**src/rtl/fib_seq_ctrl_pkg.sv**
```systemverilog
// fib_seq_ctrl_pkg: ALU opcodes and sequencer state encoding shared by the Fibonacci block
package fib_seq_ctrl_pkg;
  typedef enum logic [2:0] {
    OP_NOP  = 3'b000,
    OP_SET  = 3'b001,
    OP_INC  = 3'b010,
    OP_DEC  = 3'b011,
    OP_LOAD = 3'b101,
    OP_ADD  = 3'b110,
    OP_COPY = 3'b111
  } opcode_e;
  typedef enum logic [3:0] {
    S_IDLE,
    S_LOAD_N,
    S_CHK_N,
    S_SET_C,
    S_DEC,
    S_CHK,
    S_ADD,
    S_COPY,
    S_MOVE,
    S_DONE
  } state_e;
endpackage

```
**src/rtl/fib_seq_ctrl.sv**
```systemverilog
// fib_seq_ctrl: sequences the shared ALU one op per cycle to compute F(n) mod 2^WIDTH
module fib_seq_ctrl
  import fib_seq_ctrl_pkg::*;
#(
  parameter int WIDTH = 4
) (
  input  logic             clk,
  input  logic             rst_n,
  input  logic             start,
  input  logic [WIDTH-1:0] n_in,
  output logic             busy,
  output logic             done,
  output logic [WIDTH-1:0] result,
  output logic             ovf,
  output logic [2:0]       alu_opcode,
  output logic [WIDTH-1:0] alu_a,
  output logic [WIDTH-1:0] alu_b,
  input  logic [WIDTH-1:0] alu_o,
  input  logic             alu_zero
);
  state_e state_q, state_d;
  opcode_e op;
  logic [WIDTH-1:0] cnt_q, cnt_d, prev_q, prev_d, curr_q, curr_d, tmp_q, tmp_d, result_q, result_d;
  logic ovf_q, ovf_d;
  always_ff @(posedge clk or negedge rst_n) begin
    if (!rst_n) begin
      state_q  <= S_IDLE;
      cnt_q    <= '0;
      prev_q   <= '0;
      curr_q   <= '0;
      tmp_q    <= '0;
      result_q <= '0;
      ovf_q    <= 1'b0;
    end else begin
      state_q  <= state_d;
      cnt_q    <= cnt_d;
      prev_q   <= prev_d;
      curr_q   <= curr_d;
      tmp_q    <= tmp_d;
      result_q <= result_d;
      ovf_q    <= ovf_d;
    end
  end
  always_comb begin
    state_d  = state_q;
    cnt_d    = cnt_q;
    prev_d   = prev_q;
    curr_d   = curr_q;
    tmp_d    = tmp_q;
    result_d = result_q;
    ovf_d    = ovf_q;
    op       = OP_NOP;
    alu_a    = '0;
    alu_b    = '0;
    case (state_q)
      S_IDLE: begin
        if (start) begin
          prev_d  = '0;
          ovf_d   = 1'b0;
          state_d = S_LOAD_N;
        end
      end
      S_LOAD_N: begin
        op      = OP_LOAD;
        alu_a   = n_in;
        cnt_d   = alu_o;
        state_d = S_CHK_N;
      end
      S_CHK_N: begin
        alu_a    = cnt_q;
        result_d = alu_zero ? prev_q : result_q;
        state_d  = alu_zero ? S_DONE : S_SET_C;
      end
      S_SET_C: begin
        op      = OP_SET;
        curr_d  = alu_o;
        state_d = S_DEC;
      end
      S_DEC: begin
        op      = OP_DEC;
        alu_a   = cnt_q;
        cnt_d   = alu_o;
        state_d = S_CHK;
      end
      S_CHK: begin
        alu_a    = cnt_q;
        result_d = alu_zero ? curr_q : result_q;
        state_d  = alu_zero ? S_DONE : S_ADD;
      end
      S_ADD: begin
        // a wrapped sum is always smaller than either operand
        op      = OP_ADD;
        alu_a   = prev_q;
        alu_b   = curr_q;
        tmp_d   = alu_o;
        ovf_d   = ovf_q | (alu_o < curr_q);
        state_d = S_COPY;
      end
      S_COPY: begin
        op      = OP_COPY;
        alu_b   = curr_q;
        prev_d  = alu_o;
        state_d = S_MOVE;
      end
      S_MOVE: begin
        op      = OP_LOAD;
        alu_a   = tmp_q;
        curr_d  = alu_o;
        state_d = S_DEC;
      end
      S_DONE:  state_d = S_IDLE;
      default: state_d = S_IDLE;
    endcase
  end
  assign alu_opcode = op;
  assign busy       = state_q != S_IDLE;
  assign done       = state_q == S_DONE;
  assign result     = result_q;
  assign ovf        = ovf_q;
endmodule

```
**config.mk**
```make
export PLATFORM = asap7
export DESIGN_NAME = fib_seq_ctrl
export DESIGN_NICKNAME = d
export VERILOG_FILES = /design/src/rtl/fib_seq_ctrl_pkg.sv /design/src/rtl/fib_seq_ctrl.sv
export SDC_FILE = /design/constraint.sdc
export NUM_CORES = 1
export LEC_CHECK = 0
export BUFFER_PORTS_ARGS = -buffer_cell BUFx2_ASAP7_75t_R
export CELL_PAD_IN_SITES_DETAIL_PLACEMENT = 1
export CELL_PAD_IN_SITES_GLOBAL_PLACEMENT = 1
export CORE_MARGIN = 1
export CORE_UTILIZATION = 45
export CORNER = BC
export CTS_CLUSTER_DIAMETER = 8
export CTS_CLUSTER_SIZE = 24
export DETAILED_ROUTE_END_ITERATION = 10
export PLACE_DENSITY = 0.83
export SYNTH_ARGS = -nofsm -noshare
export SYNTH_HDL_FRONTEND = slang
export SYNTH_SLANG_ARGS = --single-unit
```
**constraint.sdc**
```tcl
# times in ps, capacitances in fF
create_clock -name clk -period 190 [get_ports clk]
set_input_delay 9.5 -clock clk [delete_from_list [all_inputs] [get_ports clk]]
set_output_delay 9.5 -clock clk [all_outputs]
set_load 2 [all_outputs]
```
==> reports/metrics.csv, run 1 <==
stage,metric,value,unit
run_status,outcome,"complete, but fails checks",
run_status,failing checks,"hold timing, setup timing",
die,Core Region,50.4,um^2
setup_path,R2R Setup Slk,2,ps
drt,post-route ant nets,0,
die,die area,85.3,um^2
placement,Placement Setup Slack,15.0,ps
final_layout,final instance area,32.4,um^2
die,row cnt,26,
clocking,clk slew on worst S/H paths,35,ps
timing,max-slew violations,0,
logic_synthesis,sequential element share of the synthesized area,40.2,%
logic_synthesis,Yosys cell types,31,
final_layout,most frequent cells in the layout,"BUFx3, BUFx2, DFFASRHQNx1, TIEHIx1, AO21x1",
logic_synthesis,top cell type's share of synthesized area,40.2,%
drt,Routed M4 length,66,um
grt,total track usage,8.69,%
clocking,cts bufs inserted,3,
clocking,Clock Sinks,25,
logic_synthesis,Synth area leaders,"DFFASRHQNx1, AO21x1, OA21x2",
setup_path,critical path arrival,201,ps
clocking,Worst-Skew Late Latency,38,ps
logic_synthesis,Post-Syn Instances,173,
final_layout,Area Overhead vs Synth,37.5,%
setup_path,critical path endpoint,alu_a[0],
setup_path,Reg-to-Reg End,prev_q[2],
clocking,htree depth,1,
drt,router iterations before antenna repair,4,
setup_path,Crit. Startpoint,state_q[1],
timing,clk_skew,3.71,ps
placement,dpl cell area,27.5,um^2
drt,vias,2019,
setup_path,WP data required,181,ps
timing,fin crit share,111,%
timing,Final WS setup,-20.5,ps
setup_path,Crit Path Class,flop to output pin,
grt,gr ovfl total,0,
drt,DRT M2 WL,238,um
final_layout,n_diodes,0,
drt,Max Used Layer,M5,
power,Power Dens Cells,54000,mW/mm^2
final_layout,filler cell count in the final layout,408,
logic_synthesis,Seq cells post-synth,25,
die,Initial Utilization,46.8,%
worst_hold_path,Hold WC Path Type,input port to flop,
logic_synthesis,Yosys warnings,1,
timing,Hold Worst Slack,-0.541,ps
drt,total wire length,662,um
die,Ports,30,
placement,Port Buffers,29,
drt,DRC errors left,0,
die,Die H,9.24,um
timing,final setup violation count,12,
timing,fmax,4750,MHz
clocking,Clock Path Buffers,2,
setup_path,CP Launch Type,flop,
timing,final hold vios,1,
grt,global-route wire length before repair,947,um
power,VDD IR max,0.00912,V
timing,Final min period,211,ps
clocking,TritonCTS clock tree,done,
clocking,clock root cell,BUFx2,
logic_synthesis,cell accounting for the most synthesized area,DFFASRHQNx1,
timing,Relative slew margins,74.6,%
grt,vias in the first global route,1872,
drt,initial DRC count,57,
grt,largest net degree at the start of global routing,26,
logic_synthesis,mapped cell area,23.6,um^2
final_layout,"most common cell after layout, fill and taps aside",BUFx3,
drt,M3 routed WL,346,um
drt,WL per Instance,2.09,um
setup_path,Worst Reg2Reg Path Length in Cells,7,
timing,Worst Tran Pin Value,81.3,ps
final_layout,layout cell share with drive strength beyond 1,48.1,%
logic_synthesis,synthesized area per cell,0.136,um^2
timing,RSZ-0062 raised after global routing,yes,
placement,DP HPWL,379,um
setup_path,endpoint class of the critical path,output pin,
final_layout,Nets,277,
setup_path,crit path max fanout,7,
placement,GPL Wtd Cong,0.551,
job,Max Cap Violations,0,
drt,Vias/cell,6.39,
setup_path,start of the worst register-to-register path,state_q[2],
die,Die W,9.24,um
power,Leak Pwr,0.0192,uW
==> cell families after synthesis <==
kind of cell	synth area share [%]
adder cells (fa/ha/maj)	0.557
flip-flops	40.2
AO/OA/AOI/OAI	24.1
AND/OR/NAND/NOR	21.0
XOR/XNOR	2.78
other	0.186
buffers and inverters	11.2
==> state kept, by name, indices dropped and copies added (netlist names) <==
register	flops
cnt_q	4
curr_q	4
prev_q	4
result	4
state_q	4
tmp_q	4
ovf	1
==> critical path, stage by stage, from the launching register on <==
cell         delay (ps)
DFFASRHQNx1          47
BUFx6f               17
INVx6                 8
AND3x4               20
OAI21x1              16
OA222x2              31
INVx2                 5
BUFx3                13
==> cells in the mapped netlist <==
cell type and count:
AOI22x1 4, OA21x2 13, OR2x2 1, AND2x4 1, OA222x2 4, DFFASRHQNx1 25
AND4x1 1, XOR2x1 1, NAND2x2 1, AND5x1 4, INVx1 22, XOR2x2 3
AND3x1 10, BUFx2 3, BUFx6f 4, NOR2x1 10, OR3x1 4, INVx4 2
NAND2x1 13, AO32x1 5, AND2x2 6, NOR2x2 1, MAJx2 1, TIEHIx1 1
OA211x2 3, BUFx8 1, OR4x1 1, OAI21x1 1, BUFx12f 1, AO21x1 23
BUFx3 3
==> stage by stage <==
step	TNS (ps)	util, %	power (uW)	hold WS (ps)	cells
3_3_place_gp	0	54.6	1350	23.5	273
3_5_place_dp	0	54.6	1360	23.1	273
4_1_cts	-65.7	61.5	1620	0.0813	305
6_report	-122	64.3	1750	-0.541	316
2_1_floorplan	0	-	1240	-7.40	197
5_1_grt	-194	64.3	1800	0.473	316
==> how the worst min path moves through the flow <==
stage,startpoint,endpoint,slack (ps),cells past startpoint
CTS,alu_o[0],prev_q[0],0.08,3
detailed placement,rst_n,result[3],23,1
finish,alu_o[2],cnt_q[2],-0.5,3
floorplan,rst_n,cnt_q[0],-7,0
global route,alu_o[0],prev_q[0],0.5,3
global placement,rst_n,state_q[1],24,1
==> cell type report <==
class	count	area (um^2)	area share [%]
Timing Repair Buffer	74	6.78	20.9
Inverter	24	1.25	3.87
Tap cell	52	1.52	4.68
Clock buffer	3	0.219	0.674
Sequential cell	25	9.48	29.2
Tie cell	25	1.09	3.37
Multi-Input combinational cell	112	12.0	37.0
Clock inverter	1	0.0875	0.270
==> what timing repair did <==
action                                 in CTS  in global routing
hold buffers                                9                  2
setup buffers                              19                  9
endpoints found under the hold margin      42                  2
cloned                                      0                  1
gates resized for setup                    25                 14
setup endpoints to repair                  12                 15
pin swaps                                   4                 13
==> routing by layer <==
layer / track usage [%] / vias up
M5: 1.64 / 0
M1: - / 750
M3: 18.1 / 155
M4: 2.00 / 19
M6: 0 / 0
M2: 20.2 / 1095
M7: 0 / -
==> power by group <==
group          leakage (uW)  switching [uW]  total, uW  internal, uW
logic                0.0161             578       1240           659
clock network      0.000196            67.1       92.7          25.6
registers           0.00285            82.4        421           339
Note: power is estimated with default switching activity, not from simulation.
==> run 2, diff against run 1 <==
==> constraint.sdc (replaced) <==
# times in ps, capacitances in fF
create_clock -name clk -period 220 [get_ports clk]
set_input_delay 22 -clock clk [delete_from_list [all_inputs] [get_ports clk]]
set_output_delay 22 -clock clk [all_outputs]
set_load 2 [all_outputs]
==> run 2 against run 1 <==
- the run ends with hold timing unresolved
- clock skew is 0.13 ps lower
- global-route usage is 0.57 points lower
- cell count is 6.3% lower
- setup slack better by 24 ps
- first-iteration DRC count is 3.5% lower
- combinational power is 27% lower
- critical path depth stayed put
- total power is 22% lower
- worst hold slack better by 0.18 ps
- sequential share of layout area is 2.5 points higher
- clock power is 11% higher
- non-clock buffer count is 19 lower
==> reports/metrics.csv, run 2 (synthesis gave the netlist of run 1 again) <==
stage,metric,value,unit,change
timing,max-slew violations,0,,unchanged
timing,Setup TNS Final,0,ps,was -122 ps
final_layout,fin cells,296,,was 316
grt,global-route wire length before repair,890,um,was 947 um
final_layout,Area Overhead vs Synth,26.7,%,was 37.5%
final_layout,"most common cell after layout, fill and taps aside",BUFx2,,was BUFx3
setup_path,crit-path cells,BUFx6f > INVx5 > AND2x4 > AOI22x1 > OA222x2 > INVx1 > BUFx2,,was BUFx6f > INVx6 > AND3x4 > OAI21x1 > OA222x2 > INVx2 > BUFx3
drt,total wire length,557,um,was 662 um
final_layout,n_diodes,0,,unchanged
timing,Worst Tran Pin Value,87.2,ps,was 81.3 ps
clocking,clock root cell,BUFx2,,unchanged
setup_path,crit path max fanout,10,,was 7
die,Die H,9.24,um,unchanged
timing,final setup violation count,0,,was 12
power,Power Dens Cells,46000,mW/mm^2,was 54000 mW/mm^2
timing,Final min period,216,ps,
setup_path,WP data required,198,ps,was 181 ps
placement,Placed Cells incl. Taps,273,,unchanged
drt,router iterations before antenna repair,3,,was 4
run_status,outcome,"complete, but fails checks",,unchanged
setup_path,Crit Path Class,flop to output pin,,unchanged
die,Core Region,50.4,um^2,unchanged
timing,clk_skew,3.58,ps,was 3.71 ps
drt,post-route ant nets,0,,unchanged
final_layout,layout cell share with drive strength beyond 1,39.8,%,was 48.1%
setup_path,CP peak stage delay,50,ps,was 47 ps
grt,largest net degree at the start of global routing,26,,unchanged
clocking,Clock Sinks,25,,unchanged
setup_path,Crit. Startpoint,state_q[0],,was state_q[1]
clocking,htree depth,1,,unchanged
clocking,cts bufs inserted,3,,unchanged
clocking,clk slew on worst S/H paths,32,ps,was 35 ps
placement,Port Buffers,29,,unchanged
drt,Vias/cell,6.38,,was 6.39
placement,GPL Wtd Cong,0.549,,was 0.551
die,Initial Utilization,46.8,%,unchanged
drt,WL per Instance,1.88,um,was 2.09 um
timing,fin crit share,98.2,%,
setup_path,endpoint class of the critical path,output pin,,unchanged
power,VDD IR max,0.00848,V,was 0.00912 V
setup_path,critical path arrival,194,ps,was 201 ps
die,die area,85.3,um^2,unchanged
placement,DP HPWL,384,um,was 379 um
timing,final hold vios,1,,unchanged
setup_path,Worst Reg2Reg Path Length in Cells,6,,was 7
clocking,Clock Path Buffers,2,,unchanged
run_status,failing checks,hold timing,,"was hold timing, setup timing"
final_layout,Nets,257,,was 277
setup_path,CP Launch Type,flop,,unchanged
timing,Hold Worst Slack,-0.364,ps,was -0.541 ps
clocking,Worst-Skew Late Latency,37,ps,was 38 ps
drt,initial DRC count,55,,was 57
drt,DRC errors left,0,,unchanged
power,Leak Pwr,0.0159,uW,was 0.0192 uW
die,Die W,9.24,um,unchanged
setup_path,start of the worst register-to-register path,state_q[0],,was state_q[2]
die,row cnt,26,,unchanged
worst_hold_path,Hold WC Path Type,input port to async pin,,was input port to flop
grt,total track usage,8.12,%,was 8.69%
timing,fmax,4630,MHz,
die,Ports,30,,unchanged
drt,vias,1888,,was 2019
grt,vias in the first global route,1754,,was 1872
final_layout,most frequent cells in the layout,"BUFx2, DFFASRHQNx1, TIEHIx1",,"was BUFx3, BUFx2, DFFASRHQNx1, TIEHIx1, AO21x1"
setup_path,CP max-delay cell,DFFASRHQNx1,,unchanged
timing,Relative slew margins,72.7,%,was 74.6%
clocking,TritonCTS clock tree,done,,unchanged
job,Max Cap Violations,0,,unchanged
grt,gr ovfl total,0,,unchanged
run 2: cell count changes in the layout (fill, tap and decap cells not counted), sizes merged:
cell,delta
INV,-1
AND2,-1
BUF,-18
run 2: routing by layer:
layer | global-route usage [%] | wire length, um | vias up
M4 | 1.66 | 46 | 18
M2 | 19.6 | 224 | 1052
M5 | 1.94 | 13 | 0
M3 | 16.2 | 273 | 109
M1 | - | - | 709
M6 | 0 | 0 | 0
M7 | 0 | 0 | -
run 2: repair_timing:
item | CTS | global route
endpoints found under the setup margin | 6 | 5
pin swaps | 2 | 6
gates resized for setup | 6 | 6
endpoints found under the hold margin | 26 | 1
hold buffers | 2 | 1
setup buffers | 9 | 8
run 2: final cells by class:
type	instances	area, um^2
fill	409	20.6
multi-input combinational	111	11.6
sequential	25	9.48
timing repair buffer	55	4.55
tap	52	1.52
inverter	24	1.18
tie	25	1.09
clock buffer	4	0.452
run 2: metrics by stage:
step / area, um^2 / total power, uW / util [%] / setup slack [ps] / hold slack [ps]
floorplan: 24.6 / 1070 / - / 58.0 / 5.10
global placement: 27.4 / 1160 / 54.3 / 30.3 / 36.5
detailed placement: 27.4 / 1160 / 54.3 / 25.6 / 36.9
CTS: 29.0 / 1320 / 57.5 / 0.501 / 0.723
global route: 29.9 / 1420 / 59.2 / -0.0111 / 0.586
finish: 29.9 / 1370 / 59.2 / 3.91 / -0.364
run 2: worst max-delay path: cells and delay by family, from the launching register on:
family	cells	cell delay [ps]
flip-flops	1	50
AND/OR/NAND/NOR	1	20
buffers and inverters	4	46
AO/OA/AOI/OAI	2	38
run 2: power breakdown:
part / internal (uW) / switching (uW) / leakage, uW
sequential: 293 / 67.7 / 0.00285
clock: 49.7 / 53.6 / 0.000359
combinational: 463 / 447 / 0.0127
total: 805 / 568 / 0.0159
run 2: final timing paths:
path | to | slack (ps)
worst max-delay path | alu_a[0] | 4
worst min-delay path | result[3] | -0.4
worst max register to register | curr_q[1] | 27
worst min register to register | ovf | 48
max in group asynchronous | prev_q[0] | 195
min in group clk | cnt_q[2] | 2
==> run 3, diff against run 2 <==
- ABC_AREA: unset -> 1
- CORE_UTILIZATION: 45 -> 46
- GPL_TIMING_DRIVEN: unset -> 0
==> run 3 against run 2 <==
- the flow finishes with violations (hold timing, setup timing)
- clock skew is 1.9 ps lower
- count of clock-buffer cells in the layout is 1 lower
- total power is 3.0% higher
- first-iteration DRC count is 73% lower
- die area is 10% higher
- register-to-register slack worse by 17 ps
- largest power group unchanged
==> reports/metrics.csv, run 3 <==
stage,metric,value,unit,change
run_status,outcome,"complete, but fails checks",,unchanged
run_status,failing checks,"hold timing, setup timing",,was hold timing
setup_path,WP data required,198,ps,about the same
setup_path,crit path max fanout,6,,was 10
final_layout,area of the multi-input gates,16.1,um^2,was 11.6 um^2
setup_path,start of the worst register-to-register path,state_q[2],,was state_q[0]
drt,router iterations before antenna repair,2,,was 3
logic_synthesis,Post-Syn Instances,197,,was 173
timing,Hold Worst Slack,-1.75,ps,was -0.364 ps
logic_synthesis,Yosys warnings,1,,unchanged
power,Power Dens Cells,39500,mW/mm^2,was 46000 mW/mm^2
grt,M4 Usage GRT,1.43,%,was 1.66%
drt,vias,1976,,was 1888
die,Die W,9.70,um,was 9.24 um
grt,global-route wire length before repair,973,um,was 890 um
drt,M3 routed WL,349,um,was 273 um
power,VDD IR max,0.00648,V,was 0.00848 V
final_layout,most frequent cells in the layout,"BUFx2, NAND2x1, INVx1",,"was BUFx2, DFFASRHQNx1, TIEHIx1"
setup_path,critical path arrival,203,ps,was 194 ps
clocking,Clock Sinks,25,,unchanged
die,Die H,9.70,um,was 9.24 um
grt,largest net degree at the start of global routing,26,,unchanged
clocking,clk slew on worst S/H paths,38,ps,was 32 ps
die,die area,94.1,um^2,was 85.3 um^2
clocking,Clock Path Buffers,2,,unchanged
clocking,clock root cell,BUFx2,,unchanged
drt,WL per Instance,1.80,um,was 1.88 um
placement,GPL Wtd Cong,0.510,,was 0.549
timing,Final WS setup,-5.47,ps,was 3.91 ps
logic_synthesis,Yosys cell types,24,,was 31
clocking,Worst-Skew Late Latency,38,ps,was 37 ps
setup_path,endpoint class of the critical path,output pin,,unchanged
clocking,htree depth,1,,unchanged
grt,gr busiest metal,M3,,was M2
drt,initial DRC count,15,,was 55
placement,dpl cell area,32.1,um^2,was 27.4 um^2
die,Core Region,58.0,um^2,was 50.4 um^2
grt,total track usage,8.02,%,was 8.12%
grt,GR Layer Usage M2,16.6,%,was 19.6%
timing,fmax,4440,MHz,was 4630 MHz
logic_synthesis,cell accounting for the most synthesized area,DFFASRHQNx1,,unchanged
logic_synthesis,Synth area leaders,"DFFASRHQNx1, NAND2x1, NOR3x1",,"was DFFASRHQNx1, AO21x1, OA21x2"
logic_synthesis,"Top FF cell, synth",DFFASRHQNx1,,unchanged
grt,gr ovfl total,0,,unchanged
grt,M3 global-route usage,18.6,%,was 16.2%
drt,DRT M2 WL,221,um,was 224 um
power,Power Total,1410,uW,was 1370 uW
drt,DRC errors left,0,,unchanged
logic_synthesis,list of most frequent post-synthesis cells,"NAND2x1, INVx1, DFFASRHQNx1",,"was DFFASRHQNx1, AO21x1, INVx1"
die,Ports,30,,unchanged
timing,max-slew violations,0,,unchanged
clocking,TritonCTS clock tree,done,,unchanged
logic_synthesis,top cell type's share of synthesized area,34.7,%,was 40.2%
final_layout,"most common cell after layout, fill and taps aside",BUFx2,,unchanged
logic_synthesis,synthesized area per cell,0.138,um^2,was 0.136 um^2
placement,DP HPWL,432,um,was 384 um
placement,Port Buffers,29,,unchanged
job,Max Cap Violations,0,,unchanged
timing,clk_skew,1.67,ps,was 3.58 ps
power,Leak Pwr,0.0190,uW,was 0.0159 uW
timing,fin crit share,102,%,was 98.2%
final_layout,layout cell share with drive strength beyond 1,36.4,%,was 39.8%
die,Initial Utilization,47.1,%,was 46.8%
clocking,cts bufs inserted,3,,unchanged
placement,Placed Cells incl. Taps,306,,was 273
timing,final hold vios,5,,was 1
drt,total wire length,616,um,was 557 um
timing,Final min period,225,ps,was 216 ps
logic_synthesis,mapped cell area,27.3,um^2,was 23.6 um^2
logic_synthesis,fraction of registers with async set/reset,100,%,unchanged
grt,vias in the first global route,1955,,was 1754
drt,Vias/cell,5.78,,was 6.38
setup_path,Crit Path Class,flop to output pin,,unchanged
timing,Relative slew margins,74.1,%,was 72.7%
final_layout,FF/Latch Area,9.48,um^2,unchanged
setup_path,Crit. Startpoint,state_q[3],,was state_q[0]
drt,Routed M4 length,32,um,was 46 um
timing,RSZ-0062 raised after global routing,yes,,
logic_synthesis,Seq cells post-synth,25,,unchanged
logic_synthesis,sequential element share of the synthesized area,34.7,%,was 40.2%
worst_hold_path,Hold WC Path Type,input port to async pin,,unchanged
die,row cnt,28,,was 26
logic_synthesis,most frequent cell after synthesis,NAND2x1,,was DFFASRHQNx1
final_layout,Nets,299,,was 257
final_layout,Area Overhead vs Synth,31.3,%,was 26.7%
final_layout,fin cells,342,,was 296
final_layout,n_diodes,0,,unchanged
drt,post-route ant nets,0,,unchanged
final_layout,final instance area,35.8,um^2,was 29.9 um^2
timing,final setup violation count,5,,was 0
final_layout,filler cell count in the final layout,447,,was 409
setup_path,CP Launch Type,flop,,unchanged
timing,Worst Tran Pin Value,82.8,ps,was 87.2 ps
[run 3: cell count changes after synthesis, moves of 10 or more]
cell	change
AND3x1	-10
OA21x2	-12
NOR3x1	+17
OAI21x1	+22
AO21x1	-18
NAND2x1	+23
[run 3: routing by layer]
metal  up-vias  part of all wire, %
M6           0                    0
M2        1104                   36
M7           -                    0
M4          18                  5.2
M3          86                   57
M5           0                  2.1
M1         768                    -
[run 3: what timing repair did]
| item | in CTS | in global routing |
|---|---|---|
| setup endpoints to repair | 10 | 11 |
| gates resized for setup | 9 | 3 |
| setup buffers | 19 | 6 |
| pin swaps | 15 | 7 |
| hold buffers | 7 | 0 |
| endpoints found under the hold margin | 34 | 0 |
[run 3: final timing paths]
kind                                   end  slack, ps  depth (start not counted)
worst min register to register   prev_q[2]         43                          1
max in group asynchronous       state_q[1]        197                          2
worst min-delay path              cnt_q[1]         -2                          2
worst max register to register  state_q[1]         11                          9
worst max-delay path              alu_a[2]         -5                          7
min in group clk                state_q[3]        0.7                          3
[run 3: critical path, cell delays in order, from the launching register on]
cell and delay (ps):
DFFASRHQNx1 61, BUFx3 22, NAND2x2 15, BUFx12f 17, NOR3x1 11, NOR3x1 12, NAND2x1 7, BUFx2 16
[run 3: layout make-up]
type	count	share of cell area [%]
multi-input cells	134	44.9
plain buffers	3	1.87
well taps	56	4.56
flip-flops and latches	25	26.5
tie cells	25	3.05
repair buffers	61	13.7
inverters	34	4.56
clock inverters	1	0.285
clock buffers	3	0.610
[run 3: logic make-up (layout without fill, tap and decap cells)]
kind of cell / Yosys count / after routing / share of synthesized area [%]
and+or+nand+nor: 93 / 93 / 38.9
AOI/OAI and AO/OA: 37 / 37 / 15.7
buffers and inverters: 37 / 102 / 8.39
DFF: 25 / 25 / 34.7
adders and majority gates: 2 / 2 / 0.962
xor gates and xnor gates: 2 / 2 / 1.18
other: 1 / 25 / 0.160
[run 3: power by group]
| part | internal [uW] | switching (uW) | total (uW) |
|---|---|---|---|
| registers | 259 | 75.1 | 334 |
| logic | 414 | 584 | 997 |
| clock network | 23.2 | 60.3 | 83.4 |
| total | 696 | 719 | 1410 |
[run 3: stage by stage]
step | TNS [ps] | util [%] | setup WS (ps)
after floorplan | 0 | - | 32.8
after global placement | 0 | 55.3 | 7.99
after detailed placement | 0 | 55.3 | 7.60
after CTS | -28.9 | 60.3 | -7.96
after global routing | -54.6 | 61.8 | -11.9
final | -25.8 | 61.8 | -5.47
